### src/rtl/pll_reset_sequencer.sv
// PLL power-up / lock-recovery sequencer with staggered per-domain reset release.
// Optional: define PLL_SEQ_LOSS_COUNT_EN to add the lock_loss_count output.
module pll_reset_sequencer #(
    parameter int NUM_DOMAINS    = 6,
    parameter int RESET_CYCLES   = 16,
    parameter int LOCK_TIMEOUT   = 65536,
    parameter int STABLE_CYCLES  = 256,
    parameter int STAGGER_CYCLES = 8,
    parameter int MAX_RETRIES    = 3
) (
    input  logic                   refclk,
    input  logic                   rst,
    input  logic                   pll_locked,
    input  logic                   restart,
    output logic                   pll_rst,
    output logic [NUM_DOMAINS-1:0] rst_out,
    output logic                   ready,
    output logic                   fault,
    output logic [7:0]             retry_count
`ifdef PLL_SEQ_LOSS_COUNT_EN
    ,
    output logic [7:0]             lock_loss_count
`endif
);

    localparam int REL_SPAN = (NUM_DOMAINS - 1) * STAGGER_CYCLES + 1;
    localparam int MAX_AB   = (RESET_CYCLES > LOCK_TIMEOUT) ? RESET_CYCLES : LOCK_TIMEOUT;
    localparam int MAX_CD   = (STABLE_CYCLES > REL_SPAN) ? STABLE_CYCLES : REL_SPAN;
    localparam int CNT_MAX  = (MAX_AB > MAX_CD) ? MAX_AB : MAX_CD;
    localparam int CW       = (CNT_MAX > 1) ? $clog2(CNT_MAX) : 1;

    localparam logic [CW-1:0] HOLD_LAST = CW'(RESET_CYCLES - 1);
    localparam logic [CW-1:0] WAIT_LAST = CW'(LOCK_TIMEOUT - 1);
    localparam logic [CW-1:0] STAB_LAST = CW'(STABLE_CYCLES - 1);
    localparam logic [CW-1:0] REL_LAST  = CW'(REL_SPAN - 1);
    localparam logic [7:0]    RETRY_MAX = 8'(MAX_RETRIES);

    typedef enum logic [2:0] {
        RESET_HOLD,
        WAIT_LOCK,
        STABILIZE,
        RELEASE,
        RUN,
        FAULT
    } state_t;

    state_t                 state_q;
    state_t                 state_d;
    logic [CW-1:0]          cnt_q;
    logic [CW-1:0]          cnt_d;
    logic [1:0]             sync_q;
    logic                   locked_s;
    logic                   lock_lost;
    logic [NUM_DOMAINS-1:0] rst_out_d;
    logic                   ready_d;
    logic [7:0]             retry_d;

    assign locked_s  = sync_q[1];
    assign lock_lost = !locked_s && (state_q == RELEASE || state_q == RUN);

    always_comb begin
        state_d   = state_q;
        cnt_d     = cnt_q;
        rst_out_d = rst_out;
        ready_d   = ready;
        retry_d   = retry_count;
        if (restart) begin
            state_d   = RESET_HOLD;
            cnt_d     = '0;
            rst_out_d = '1;
            ready_d   = 1'b0;
            retry_d   = '0;
        end else if (lock_lost) begin
            state_d   = RESET_HOLD;
            cnt_d     = '0;
            rst_out_d = '1;
            ready_d   = 1'b0;
        end else begin
            unique case (state_q)
                RESET_HOLD: begin
                    if (cnt_q == HOLD_LAST) begin
                        state_d = WAIT_LOCK;
                        cnt_d   = '0;
                    end else begin
                        cnt_d = cnt_q + CW'(1);
                    end
                end
                WAIT_LOCK: begin
                    if (locked_s) begin
                        state_d = STABILIZE;
                        cnt_d   = '0;
                    end else if (cnt_q == WAIT_LAST) begin
                        cnt_d = '0;
                        if (retry_count == RETRY_MAX) begin
                            state_d = FAULT;
                        end else begin
                            state_d = RESET_HOLD;
                            retry_d = retry_count + 8'd1;
                        end
                    end else begin
                        cnt_d = cnt_q + CW'(1);
                    end
                end
                STABILIZE: begin
                    // A single low sample restarts the whole lock wait.
                    if (!locked_s) begin
                        state_d = WAIT_LOCK;
                        cnt_d   = '0;
                    end else if (cnt_q == STAB_LAST) begin
                        state_d = RELEASE;
                        cnt_d   = '0;
                    end else begin
                        cnt_d = cnt_q + CW'(1);
                    end
                end
                RELEASE: begin
                    for (int i = 0; i < NUM_DOMAINS; i++) begin
                        if (cnt_q == CW'(i * STAGGER_CYCLES)) begin
                            rst_out_d[i] = 1'b0;
                        end
                    end
                    if (cnt_q == REL_LAST) begin
                        state_d = RUN;
                        cnt_d   = '0;
                        ready_d = 1'b1;
                        retry_d = '0;
                    end else begin
                        cnt_d = cnt_q + CW'(1);
                    end
                end
                RUN: begin
                end
                FAULT: begin
                    rst_out_d = '1;
                    ready_d   = 1'b0;
                end
                default: begin
                    state_d = RESET_HOLD;
                    cnt_d   = '0;
                end
            endcase
        end
    end

    always_ff @(posedge refclk) begin
        if (rst) begin
            state_q     <= RESET_HOLD;
            cnt_q       <= '0;
            sync_q      <= '0;
            pll_rst     <= 1'b1;
            rst_out     <= '1;
            ready       <= 1'b0;
            fault       <= 1'b0;
            retry_count <= '0;
        end else begin
            state_q     <= state_d;
            cnt_q       <= cnt_d;
            sync_q      <= {sync_q[0], pll_locked};
            pll_rst     <= (state_d == RESET_HOLD) || (state_d == FAULT);
            rst_out     <= rst_out_d;
            ready       <= ready_d;
            fault       <= (state_d == FAULT);
            retry_count <= retry_d;
        end
    end

`ifdef PLL_SEQ_LOSS_COUNT_EN
    logic [7:0] loss_cnt_q;

    // A restart in the same cycle takes precedence and is not a lock loss.
    always_ff @(posedge refclk) begin
        if (rst) begin
            loss_cnt_q <= '0;
        end else if (lock_lost && !restart && loss_cnt_q != 8'hFF) begin
            loss_cnt_q <= loss_cnt_q + 8'd1;
        end
    end

    assign lock_loss_count = loss_cnt_q;
`endif

endmodule

### config.mk
export PLATFORM = asap7
export DESIGN_NAME = pll_reset_sequencer
export DESIGN_NICKNAME = d
export VERILOG_FILES = /design/src/rtl/pll_reset_sequencer.sv
export SDC_FILE = /design/constraint.sdc
export NUM_CORES = 1
export LEC_CHECK = 0
export BUFFER_PORTS_ARGS = -buffer_cell BUFx2_ASAP7_75t_R
export CAP_MARGIN = 15
export CELL_PAD_IN_SITES_DETAIL_PLACEMENT = 1
export CELL_PAD_IN_SITES_GLOBAL_PLACEMENT = 2
export CORE_MARGIN = 1.5
export CORE_UTILIZATION = 41
export CORNER = WC
export CTS_CLUSTER_DIAMETER = 20
export DETAILED_ROUTE_END_ITERATION = 8
export GPL_ROUTABILITY_DRIVEN = 0
export PLACE_DENSITY = 0.93
export SLEW_MARGIN = 20
export SYNTH_ARGS = -nofsm -noshare
export SYNTH_HDL_FRONTEND = slang
export SYNTH_SLANG_ARGS = --single-unit
### constraint.sdc
# times in ps, capacitances in fF
create_clock -name refclk -period 1270 [get_ports refclk]
set_clock_uncertainty 10 [all_clocks]
set_input_delay 127 -clock refclk [delete_from_list [all_inputs] [get_ports refclk]]
set_output_delay 127 -clock refclk [all_outputs]
set_load 1 [all_outputs]
* Yosys cells after proc, flatten, opt, wreduce, memory -nomap -nowiden
Cells that the tools add are included.
W data, S select, Z words.
** Word-level totals
- Register bits after elaboration :: 38
- Input bits :: 4
- Output and inout port bits :: 17
- Word-level logic and storage cells :: 90
** Cells by class
- $add $sub $neg :: 2
- Eq/ne operators :: 24
- Multiplexer cells :: 31
- Bitwise logic cells :: 1
- Reduce and logical (&&, ||, !) cells :: 19
** Operators with widths (number)
- $mux W16 :: 6
- $pmux W16 S5 :: 1
- $eq A16 B4 Y1 const B :: 2
- $eq A16 B5 Y1 const B :: 2
- $eq A16 B6 Y1 const B :: 2
- $mux W8 :: 4
- $mux W3 :: 9
- $add A16 B1 Y16 const B :: 1
- $eq A16 B16 Y1 const B :: 1
- $eq A16 B8 Y1 const B :: 1
- $logic_not A16 Y1 :: 1
- $pmux W8 S2 :: 1
- $pmux W3 S5 :: 1
- $ne A2 B1 Y1 const B :: 6
- $pmux W6 S2 :: 1
- $reduce_and A2 Y1 :: 6
- $eq A3 B3 Y1 const B :: 3
- $add A8 B1 Y8 const B :: 1
- $eq A8 B2 Y1 const B :: 1
- $mux W1 :: 7
- $eq A3 B2 Y1 const B :: 2
- $logic_not A3 Y1 :: 2
- $ne A2 B2 Y1 const B :: 3
- $reduce_and A6 Y1 :: 1
- 9 further kinds :: 12

* Logic depth before layout (Yosys ltp)
Gate-level depths: netlist of run 1.
- Depth after elaboration :: 9
- Depth in mapped cells :: 8
- Depth with buffers taken out :: 6

* Least setup slack after synthesis of run 1
No wires, ideal clock.
- Path kind :: flip-flop to flip-flop
- Start point :: register cnt_q[4]
- End point :: register retry_count[6]
- Setup time :: 28.4 ps
- Arrival time :: 436.8 ps
- Data required time :: 1231.6 ps
- Slack :: 794.8 ps
- Stages on the path, launching flop included :: 7
- Path buffers :: 0
- Clock period less this slack :: 475.2 ps
- Path through :: DFFHQNx1 > OR4x1 > OR4x1 > OA22x2 > NOR3x2 > AND5x1 > OA21x2
** On the way
- Cells in the longest elaborated chain, start to end :: 3
- Elaborated cells between the ends (all ways) :: 5
- Classes of those cells :: 4 x eq/ne; 1 x reduce/logical
** Ends and longest elaborated chain
- start, declared :: RTL line 49 : logic [CW-1:0] cnt_q;
- start signal, assigned :: RTL line 157 : cnt_q <= cnt_d;
- $eq A16 B16 Y1 or $eq A16 B6 Y1 (tied branches) :: RTL line 92, 122
- $ne A2 B2 Y1 (no line) or $ne A2 B1 Y1 (tied branches)
- $reduce_and A6 Y1 (no line) (*)
- end signal, assigned :: RTL line 163 : retry_count <= retry_d;
- end, declared :: RTL line 19 : output logic [7:0] retry_count
Mark *: on every way between the ends. The rest lies on a longest branch, timed or not.
A chain may end at the register's enable or synchronous reset.

* Worst setup path after layout of run 1
Same ends and word-level chain as after synthesis.

==> metrics.md, run 1 <==
| Metric | Value |
|---|---|
| Hold Slack | 53.0 ps |
| CTS sink cnt | 38 |
| Critical Path Source | cnt_q[4]$_SDFFE_PP0N_ |
| Top cell by count, worst path | OR4x1 |
| Clk Latency, worst-skew pair | 78 ps |
| CTS root buffer | BUFx2 |
| Final nets | 267 |
| Status | finished clean |
| Fmax | 1.97 GHz |
| Place WS | 770 ps |
| Sequential share of the synthesized area | 0.375 |
| Via count | 2088 |
| Cells after Synth | 243 |
| Share of the synthesized area in the top cell type | 0.375 |
| Number of buffers added on ports | 20 |
| R2R setup slack | 762 ps |
| Filler cells | 501 |
| Max-slew violation count | 0 |
| GRT Util Overall | 0.0513 |
| WP data arrival | 556 ps |
| Non-filler cells, final | 325 |
| Maximum clock path buffer count | 2 |
| Worst VDD drop | 0.000332 V |
| M4 GRT Util | 0.0176 |
| Worst Reg-to-Reg Cells | 6 |
| Top Usage Layer GRT | M2 |
| FF-to-FF End | retry_count[6]$_SDFFE_PP0P_ |
| Largest net degree at the start of global routing | 16 |
| Area of the mapped netlist | 29.6 µm² |
| Final setup margin | 762 ps |
| Slew @ Worst Pin | 122 ps |
| Critical Path Sink | retry_count[6]$_SDFFE_PP0P_ |
| RSZ-0062 raised after global routing | no |
| HP Start | rst |
| Critical R2R Launch | cnt_q[4]$_SDFFE_PP0N_ |
| Global routing usage on M2 | 0.110 |
| Final period util | 0.400 |
| Max FO, Critical Path | 8 |
| Most frequent cell after synthesis | DFFHQNx1 |
| P_leak | 449 nW |
| Max-Cap Viols | 0 |
| Cell variety after synth | 30 |
| Via density | 6.42 |
| Drt pass-1 iters | 2 |
| Post-Syn Area per Cell | 0.122 µm² |
| First-pass GRT wire length | 914 µm |
| Number of synthesis warnings | 1 |
| Commonest cells in the netlist | DFFHQNx1, INVx1, NAND2x1 |
| Die Ht | 11.5 µm |
| Post-cts repair resize count | 0 |
| H-Tree Depth | 2 |
| Final setup viols | 0 |
| Final min period | 508 ps |
| Grt M3 use | 0.106 |
| HPWL after DPL | 435 µm |
| Row Count | 31 |
| Worst EP required | 1318 ps |
| CTS tree | done |
| P per Cell Area | 1300 nW/µm² |
| Syn nets | 247 |
| Hold_buf cts | 0 |
| ANT cells | 0 |
| Relative slew margins | 0.617 |
| Worst setup SP type | flip-flop |
| CP max-delay cell | DFFHQNx1 |
| Initial DRC count | 69 |
| DIE WIDTH | 11.5 µm |
| Antenna Nets Post-Route | 0 |
| Clock transition at path regs | 50 ps |
| I/O pin total | 21 |
| DIE AREA | 132 µm² |
| Crit. End Element | flip-flop |
| Area grow syn2layout | 10.9% |
| Post-Place Cells | 318 |
| Hold Vio Cnt, Final | 0 |
| GR Overflow Total | 0 |
| WL final | 552 µm |
| Top_reg_cell synth | DFFHQNx1 |
| Final setup TNS | 0 ps |
| Synth Register Bits | 38 |
| Num CTS Buffers | 5 |
| Crit-path cells | OR4x1 -> OR4x1 -> OA22x2 -> NOR3x2 -> AND5x1 -> OA21x2 |
| Largest cells by area after synthesis | DFFHQNx1, NAND2x1, AND3x1, INVx1, OR3x1 |
| Dominant cell type by area after synthesis | DFFHQNx1 |
| Crit Path Class | reg2reg |
| Share of layout cells above drive strength 1 | 0.259 |
| Vias in the first global route | 2049 |
| Peak per-stage delay on the critical path | 117 ps |
| Post-synth ARST share | 0 |
| Core footprint | 71.0 µm² |
| DRC | 0 |
| Initial Utilization | 0.417 |
| Hold Path Class | in2reg |
| # Post-CTS Setup Buffers | 0 |
| Post-DR wirelength/cell | 1.70 µm |
-- cells in the final DEF, fill, tap and decap left out, types with 3 or more instances in the layout --
master	instances
AND4x1	9
OR4x1	12
AND2x2	15
NOR2x1	7
OR2x2	9
BUFx2	27
OAI21x1	4
INVx1	34
DFFHQNx1	38
XNOR2x1	3
AND3x1	21
OR3x1	16
AOI21x1	7
NAND2x1	24
AND5x1	3
AO21x1	12
OA21x2	6
-- sequential cells by signal, indices dropped and copies added (netlist names) --
| register | flops |
|---|---|
| cnt_q | 16 |
| retry_count | 8 |
| rst_out | 6 |
| state_q | 3 |
| sync_q | 2 |
| fault | 1 |
| pll_rst | 1 |
| ready | 1 |
-- power breakdown --
part	switching, W	internal [W]
sequential	0.000000195	0.0000278
combinational	0.000000871	0.000000647
clock	0.00000843	0.00000434
total	0.00000949	0.0000328
-- final cells by class --
cell class / instances / area, µm² / share of cell area
well taps: 62 / 1.81 / 0.0551
inverters: 35 / 1.55 / 0.0471
flip-flops and latches: 38 / 11.1 / 0.338
repair buffers: 20 / 1.46 / 0.0444
clock buffers: 7 / 0.510 / 0.0156
multi-input cells: 163 / 16.4 / 0.500
-- critical path: cells and delay by family, from the launching register on --
family / cells / cell delay [ps]
AND/OR/NAND/NOR: 4 / 271
flip-flops: 1 / 117
AO/OA/AOI/OAI: 2 / 90
-- worst min path at each step --
stage,end,slack (ps),cells past startpoint
CTS,sync_q[1]$_SDFF_PP0_,50,2
global placement,sync_q[1]$_SDFF_PP0_,62,1
global route,sync_q[1]$_SDFF_PP0_,47,2
floorplan,sync_q[1]$_SDFF_PP0_,60,1
detailed placement,sync_q[1]$_SDFF_PP0_,63,1
finish,sync_q[1]$_SDFF_PP0_,53,2
-- cell families (layout without fill, tap and decap cells) --
family          Yosys count  count (layout)  share of synthesized area
compound gates           38              38                      0.144
flops                    38              38                      0.375
simple gates            119             119                      0.377
buf+inv                  42              62                     0.0705
xor+xnor                  6               6                     0.0340
-- routing by layer --
metal	part of all wire	routed length [µm]
M2	0.41	228
M3	0.50	275
M4	0.063	35
M5	0.024	13
M6	0	0
M7	0	0
-- stage by stage --
stage | instance area, µm² | total power (W) | util
after CTS | 32.8 | 0.0000431 | 0.462
after global routing | 32.8 | 0.0000441 | 0.462
after detailed placement | 32.3 | 0.0000312 | 0.455
final | 32.8 | 0.0000427 | 0.462
after global placement | 32.3 | 0.0000311 | 0.455
after floorplan | 29.6 | 0.0000308 | -
(Power assumes the default switching activity.)
==> inputs of run 2 (changes only) <==
Settings changed: CORE_UTILIZATION 41 to 35, PLACE_DENSITY 0.93 to 0.86.
Clock period 1270 ps to 420 ps, I/O delays scaled along.
==> run 2 against run 1 <==
  * The run now ends with setup timing unresolved
  * Clock power increased to 3.0 times the previous value
  * Final area up 20%
  * Global-route usage rose by 0.53 points
  * Combinational power grew to 4.2 times the previous value
  * Largest cell class unchanged
  * Critical endpoint unchanged
==> metrics.md, run 2 (same netlist as run 1, synthesis figures left out) <==
| Metric | Value |
|---|---|
| Status | complete, but fails checks |
| Failing checks | setup timing |
| Crit Path Class | reg2reg |
| Final period util | 1.07 |
| Slew @ Worst Pin | 88.5 ps |
| Logic gate share of total power | 0.060 |
| Place WS | -24.6 ps |
| Vias in the first global route | 2487 |
| Non-filler cells, final | 408 |
| Grt M3 use | 0.119 |
| P_int | 0.000101 W |
| DRC | 0 |
| CTS tree | done |
| Clock transition at path regs | 55 ps |
| Placed inst area | 37.6 µm² |
| Total power | 0.000131 W |
| I/O pin total | 21 |
| GR Overflow Total | 0 |
| Largest net degree at the start of global routing | 11 |
| Maximum clock path buffer count | 2 |
| R2R setup slack | -28 ps |
| RSZ-0062 raised after global routing | yes |
| Critical Path Sink | retry_count[6]$_SDFFE_PP0P_ |
| Initial DRC count | 40 |
| Biggest regs | cnt_q (16), retry_count (8), rst_out (6) |
| Antenna Nets Post-Route | 0 |
| H-Tree Depth | 2 |
| Post-Place Cells | 388 |
| Switch share | 0.226 |
| Top Usage Layer GRT | M2 |
| Row Count | 33 |
| Final min period | 448 ps |
| Clk Latency, worst-skew pair | 79 ps |
| Via count | 2445 |
| Core footprint | 81.3 µm² |
| Global routing usage on M2 | 0.122 |
| ANT cells | 0 |
| Hold Path Class | in2reg |
| Final setup viols | 28 |
| P per Cell Area | 3310 nW/µm² |
| Crit. End Element | flip-flop |
| Worst Reg-to-Reg Cells | 6 |
| Post-DR wirelength/cell | 1.64 µm |
| Fmax | 2.23 GHz |
| Hold Vio Cnt, Final | 0 |
| Worst VDD drop | 0.000973 V |
| Final nets | 347 |
| FF-to-FF End | retry_count[6]$_SDFFE_PP0P_ |
| WL final | 670 µm |
| Reg with most FFs | cnt_q |
| Final Util | 0.486 |
| P_leak | 604 nW |
| Critical Path Source | cnt_q[5]$_SDFFE_PP0N_ |
| DIE AREA | 149 µm² |
| Sw power | 0.0000296 W |
| Number of buffers added on ports | 20 |
| DIE WIDTH | 12.2 µm |
| Drt pass-1 iters | 2 |
| Largest register FFs | 16 |
| HPWL after DPL | 538 µm |
| GRT Util Overall | 0.0567 |
| Relative slew margins | 0.724 |
| Critical R2R Launch | cnt_q[5]$_SDFFE_PP0N_ |
| First-pass GRT wire length | 1110 µm |
| Final Instance Area | 39.5 µm² |
| CTS root buffer | BUFx2 |
| Share of layout cells above drive strength 1 | 0.444 |
| Die Ht | 12.2 µm |
| Via density | 5.99 |
| Commonest non-fill, non-tap cell in the layout | BUFx2 |
| Worst EP required | 471 ps |
| Num CTS Buffers | 5 |
| Sequential power share | 0.644 |
| Max FO, Critical Path | 7 |
| Final setup margin | -28.3 ps |
| Clk network pwr share | 0.296 |
| Initial Utilization | 0.364 |
| WP data arrival | 499 ps |
| CTS sink cnt | 38 |
| Area grow syn2layout | 33.5% |
| Max-slew violation count | 0 |
| Max-Cap Viols | 0 |
| M4 GRT Util | 0.0178 |
| Worst setup SP type | flip-flop |
| Most frequent cells in the layout | BUFx2, DFFHQNx1, INVx1, NAND2x1, AND3x1 |
## run 2: changes by cell type in the layout (fill, tap and decap cells not counted)
cell | previous run | this run
AND4x1 | 9 | 8
AND3x2 | 0 | 1
BUFx2 | 27 | 89
BUFx6f | 0 | 4
AND4x2 | 0 | 1
AND3x1 | 21 | 20
BUFx3 | 0 | 12
NOR2x1 | 7 | 6
AO21x2 | 0 | 2
AND2x2 | 15 | 12
AND2x4 | 1 | 4
NOR2x2 | 0 | 1
BUFx4f | 0 | 1
AO21x1 | 12 | 10
## run 2: layout make-up
class | instances | area, µm²
sequential | 38 | 11.1
tap | 66 | 1.92
inverter | 35 | 1.55
multi-input combinational | 163 | 16.7
fill | 614 | 41.8
clock buffer | 6 | 0.481
timing repair buffer | 100 | 7.76
## run 2: repair_timing
action,CTS,global route
endpoints found under the hold margin,5,0
setup buffers,5,5
hold buffers,4,0
setup endpoints to repair,28,31
resized for setup,4,8
pin swaps,9,19
## run 2: worst max-delay path, stage by stage (launching register included)
cell and delay [ps]:
DFFHQNx1 100, OR4x1 71, OR4x1 64, OA22x2 55, NOR3x2 34, AND5x1 63, OA21x2 33
## run 2: power groups by stage
stage	clock (W)	sequential, W	combinational [W]
after detailed placement	0	0.0000880	0.00000696
after global routing	0.0000420	0.0000843	0.00000818
after floorplan	0	0.0000881	0.00000458
after global placement	0	0.0000879	0.00000689
final	0.0000387	0.0000843	0.00000782
after CTS	0.0000393	0.0000843	0.00000762
## run 2: how the worst min path moves through the flow
stage	to	startpoint	slack, ps	depth (start not counted)
after floorplan	sync_q[1]$_SDFF_PP0_	rst	25	1
after CTS	sync_q[1]$_SDFF_PP0_	rst	8	4
after detailed placement	sync_q[1]$_SDFF_PP0_	rst	59	2
final	sync_q[1]$_SDFF_PP0_	rst	10	4
after global placement	sync_q[1]$_SDFF_PP0_	rst	58	2
after global routing	sync_q[1]$_SDFF_PP0_	rst	8	4
## run 2: per-stage QoR
step	setup TNS, ps	hold WS (ps)
6_report	-446	10.3
5_1_grt	-787	7.54
4_1_cts	-578	7.79
3_5_place_dp	-301	59.1
3_3_place_gp	-304	58.3
2_1_floorplan	-670	24.8
## run 2: per-layer routing
metal  up-vias  wire length, µm
M4          16               47
M1        1017                -
M2        1323              264
M5           0               17
M7           -                0
M6           0                0
M3          89              340
==> inputs of run 3 (changes only) <==
Settings changed: CORE_UTILIZATION 35 to 38, PLACE_DENSITY 0.86 to 0.88.
Clock period 420 ps to 490 ps, I/O delays scaled along.
==> run 3 against run 2 <==
  * The flow now finishes without violations
  * Sequential share of layout area grew 3.9 points
  * Final area shrank 12%
  * Clock power decreased by 9.0%
  * Sequential power fell by 14%
  * Highest routed layer unchanged
==> metrics.md, run 3 (same netlist as run 1, synthesis figures left out) <==
| Metric | Value |
|---|---|
| HPWL after DPL | 460 µm |
| Hold Slack | 12.4 ps |
| M3 Wirelength | 277 µm |
| Drt pass-1 iters | 3 |
| Row Count | 32 |
| Core footprint | 76.0 µm² |
| WL final | 576 µm |
| HP Start | restart |
| Routed wl M4 | 39 µm |
| I/O pin total | 21 |
| Relative slew margins | 0.607 |
| Top cell by count, worst path | OR4x1 |
| Final Instance Area | 34.7 µm² |
| CTS tree | done |
| Final min period | 476 ps |
| Biggest regs | cnt_q (16), retry_count (8), rst_out (6) |
| DRC | 0 |
| Final setup margin | 14.1 ps |
| Vias in the first global route | 2091 |
| Worst setup SP type | flip-flop |
| Clk Latency, worst-skew pair | 80 ps |
| Fmax | 2.10 GHz |
| Commonest non-fill, non-tap cell in the layout | BUFx2 |
| Max FO, Critical Path | 8 |
| Largest net degree at the start of global routing | 16 |
| Hold Path Class | in2reg |
| P per Cell Area | 3250 nW/µm² |
| Crit. End Element | flip-flop |
| Max-Cap Viols | 0 |
| Initial Utilization | 0.389 |
| WL M2 | 247 µm |
| Slew @ Worst Pin | 126 ps |
| Reg with most FFs | cnt_q |
| Num CTS Buffers | 5 |
| Max-slew violation count | 0 |
| Delay-heaviest family, CP | simple AND/OR/NAND/NOR gates |
| Critical R2R Launch | cnt_q[0]$_SDFFE_PP0N_ |
| Share of layout cells above drive strength 1 | 0.326 |
| GRT Util Overall | 0.0524 |
| First-pass GRT wire length | 949 µm |
| Clock transition at path regs | 55 ps |
| Initial DRC count | 49 |
| Critical Path Source | cnt_q[0]$_SDFFE_PP0N_ |
| Via density | 6.12 |
| Most frequent cells in the layout | BUFx2, DFFHQNx1, INVx1, NAND2x1, AND3x1 |
| DIE WIDTH | 11.8 µm |
| Place WS | 18.0 ps |
| H-Tree Depth | 2 |
| Status | finished clean |
| CTS sink cnt | 38 |
| DIE AREA | 140 µm² |
| CTS root buffer | BUFx2 |
| ANT cells | 0 |
| Final setup TNS | 0 ps |
| Worst VDD drop | 0.000873 V |
| Crit-path cells | OR4x1 -> OR4x1 -> OA22x2 -> NOR3x2 -> AND5x1 -> OA21x2 |
| Placed inst area | 33.8 µm² |
| Via count | 2155 |
| Largest register FFs | 16 |
| RSZ-0062 raised after global routing | no |
| Crit path buffers/inverters | 0 |
| Post-DR wirelength/cell | 1.64 µm |
| Antenna Nets Post-Route | 0 |
| Final setup viols | 0 |
| WP data arrival | 526 ps |
| P_leak | 485 nW |
| GR Overflow Total | 0 |
| Hold Vio Cnt, Final | 0 |
| Peak per-stage delay on the critical path | 95 ps |
| Worst EP required | 540 ps |
| Final period util | 0.971 |
| Final nets | 291 |
| Final Util | 0.456 |
| Die Ht | 11.8 µm |
| Number of buffers added on ports | 20 |
| CP max-delay cell | DFFHQNx1 |
| Area grow syn2layout | 17.4% |
| Crit Path Class | reg2reg |
| Maximum clock path buffer count | 2 |
==> run 3: worst register-to-register path, stage delays in order (launching register included) <==
cell      delay, ps
DFFHQNx1         95
OR4x1            78
OR4x1            74
OA22x2           57
NOR3x2           42
AND5x1           70
OA21x2           33
==> run 3: layer usage <==
layer  vias up  global-route usage  share of wire
M3          62               0.104           0.48
M4          17              0.0217          0.068
M1         907                   -              -
M7           -                   0              0
M5           0              0.0143          0.021
M6           0                   0              0
M2        1169               0.116           0.43
==> run 3: cell type report <==
class,instances,area (µm²)
inverters,35,1.55
clock buffers,7,0.510
multi-input cells,163,16.4
flip-flops and latches,38,11.1
fillers,535,41.3
well taps,64,1.87
repair buffers,44,3.21
clock inverters,1,0.0729
==> run 3: power by group <==
group          switching (W)  internal, W
Sequential       0.000000205    0.0000720
Clock              0.0000232    0.0000119
Combinational     0.00000272   0.00000219
Total              0.0000262    0.0000861
==> run 3: final timing paths <==
kind	end	slack, ps	cells after the start
setup / recovery	retry_count[6]$_SDFFE_PP0P_	14	6
hold / removal	retry_count[0]$_SDFFE_PP0P_	12	3
setup reg to reg	retry_count[6]$_SDFFE_PP0P_	14	6
hold reg to reg	sync_q[1]$_SDFF_PP0_	55	1
==> run 3: stage by stage <==
step,cells,total power [W]
after floorplan,243,0.0000792
after global placement,340,0.0000803
after detailed placement,340,0.0000803
after CTS,351,0.000114
after global routing,352,0.000116
final,352,0.000113
==> run 3: what timing repair did <==
action / CTS / global route
setup buffers: 0 / 0
hold buffers: 3 / 1
resized for setup: 0 / 1
setup endpoints to repair: 0 / 1
hold endpoints to repair: 5 / 1
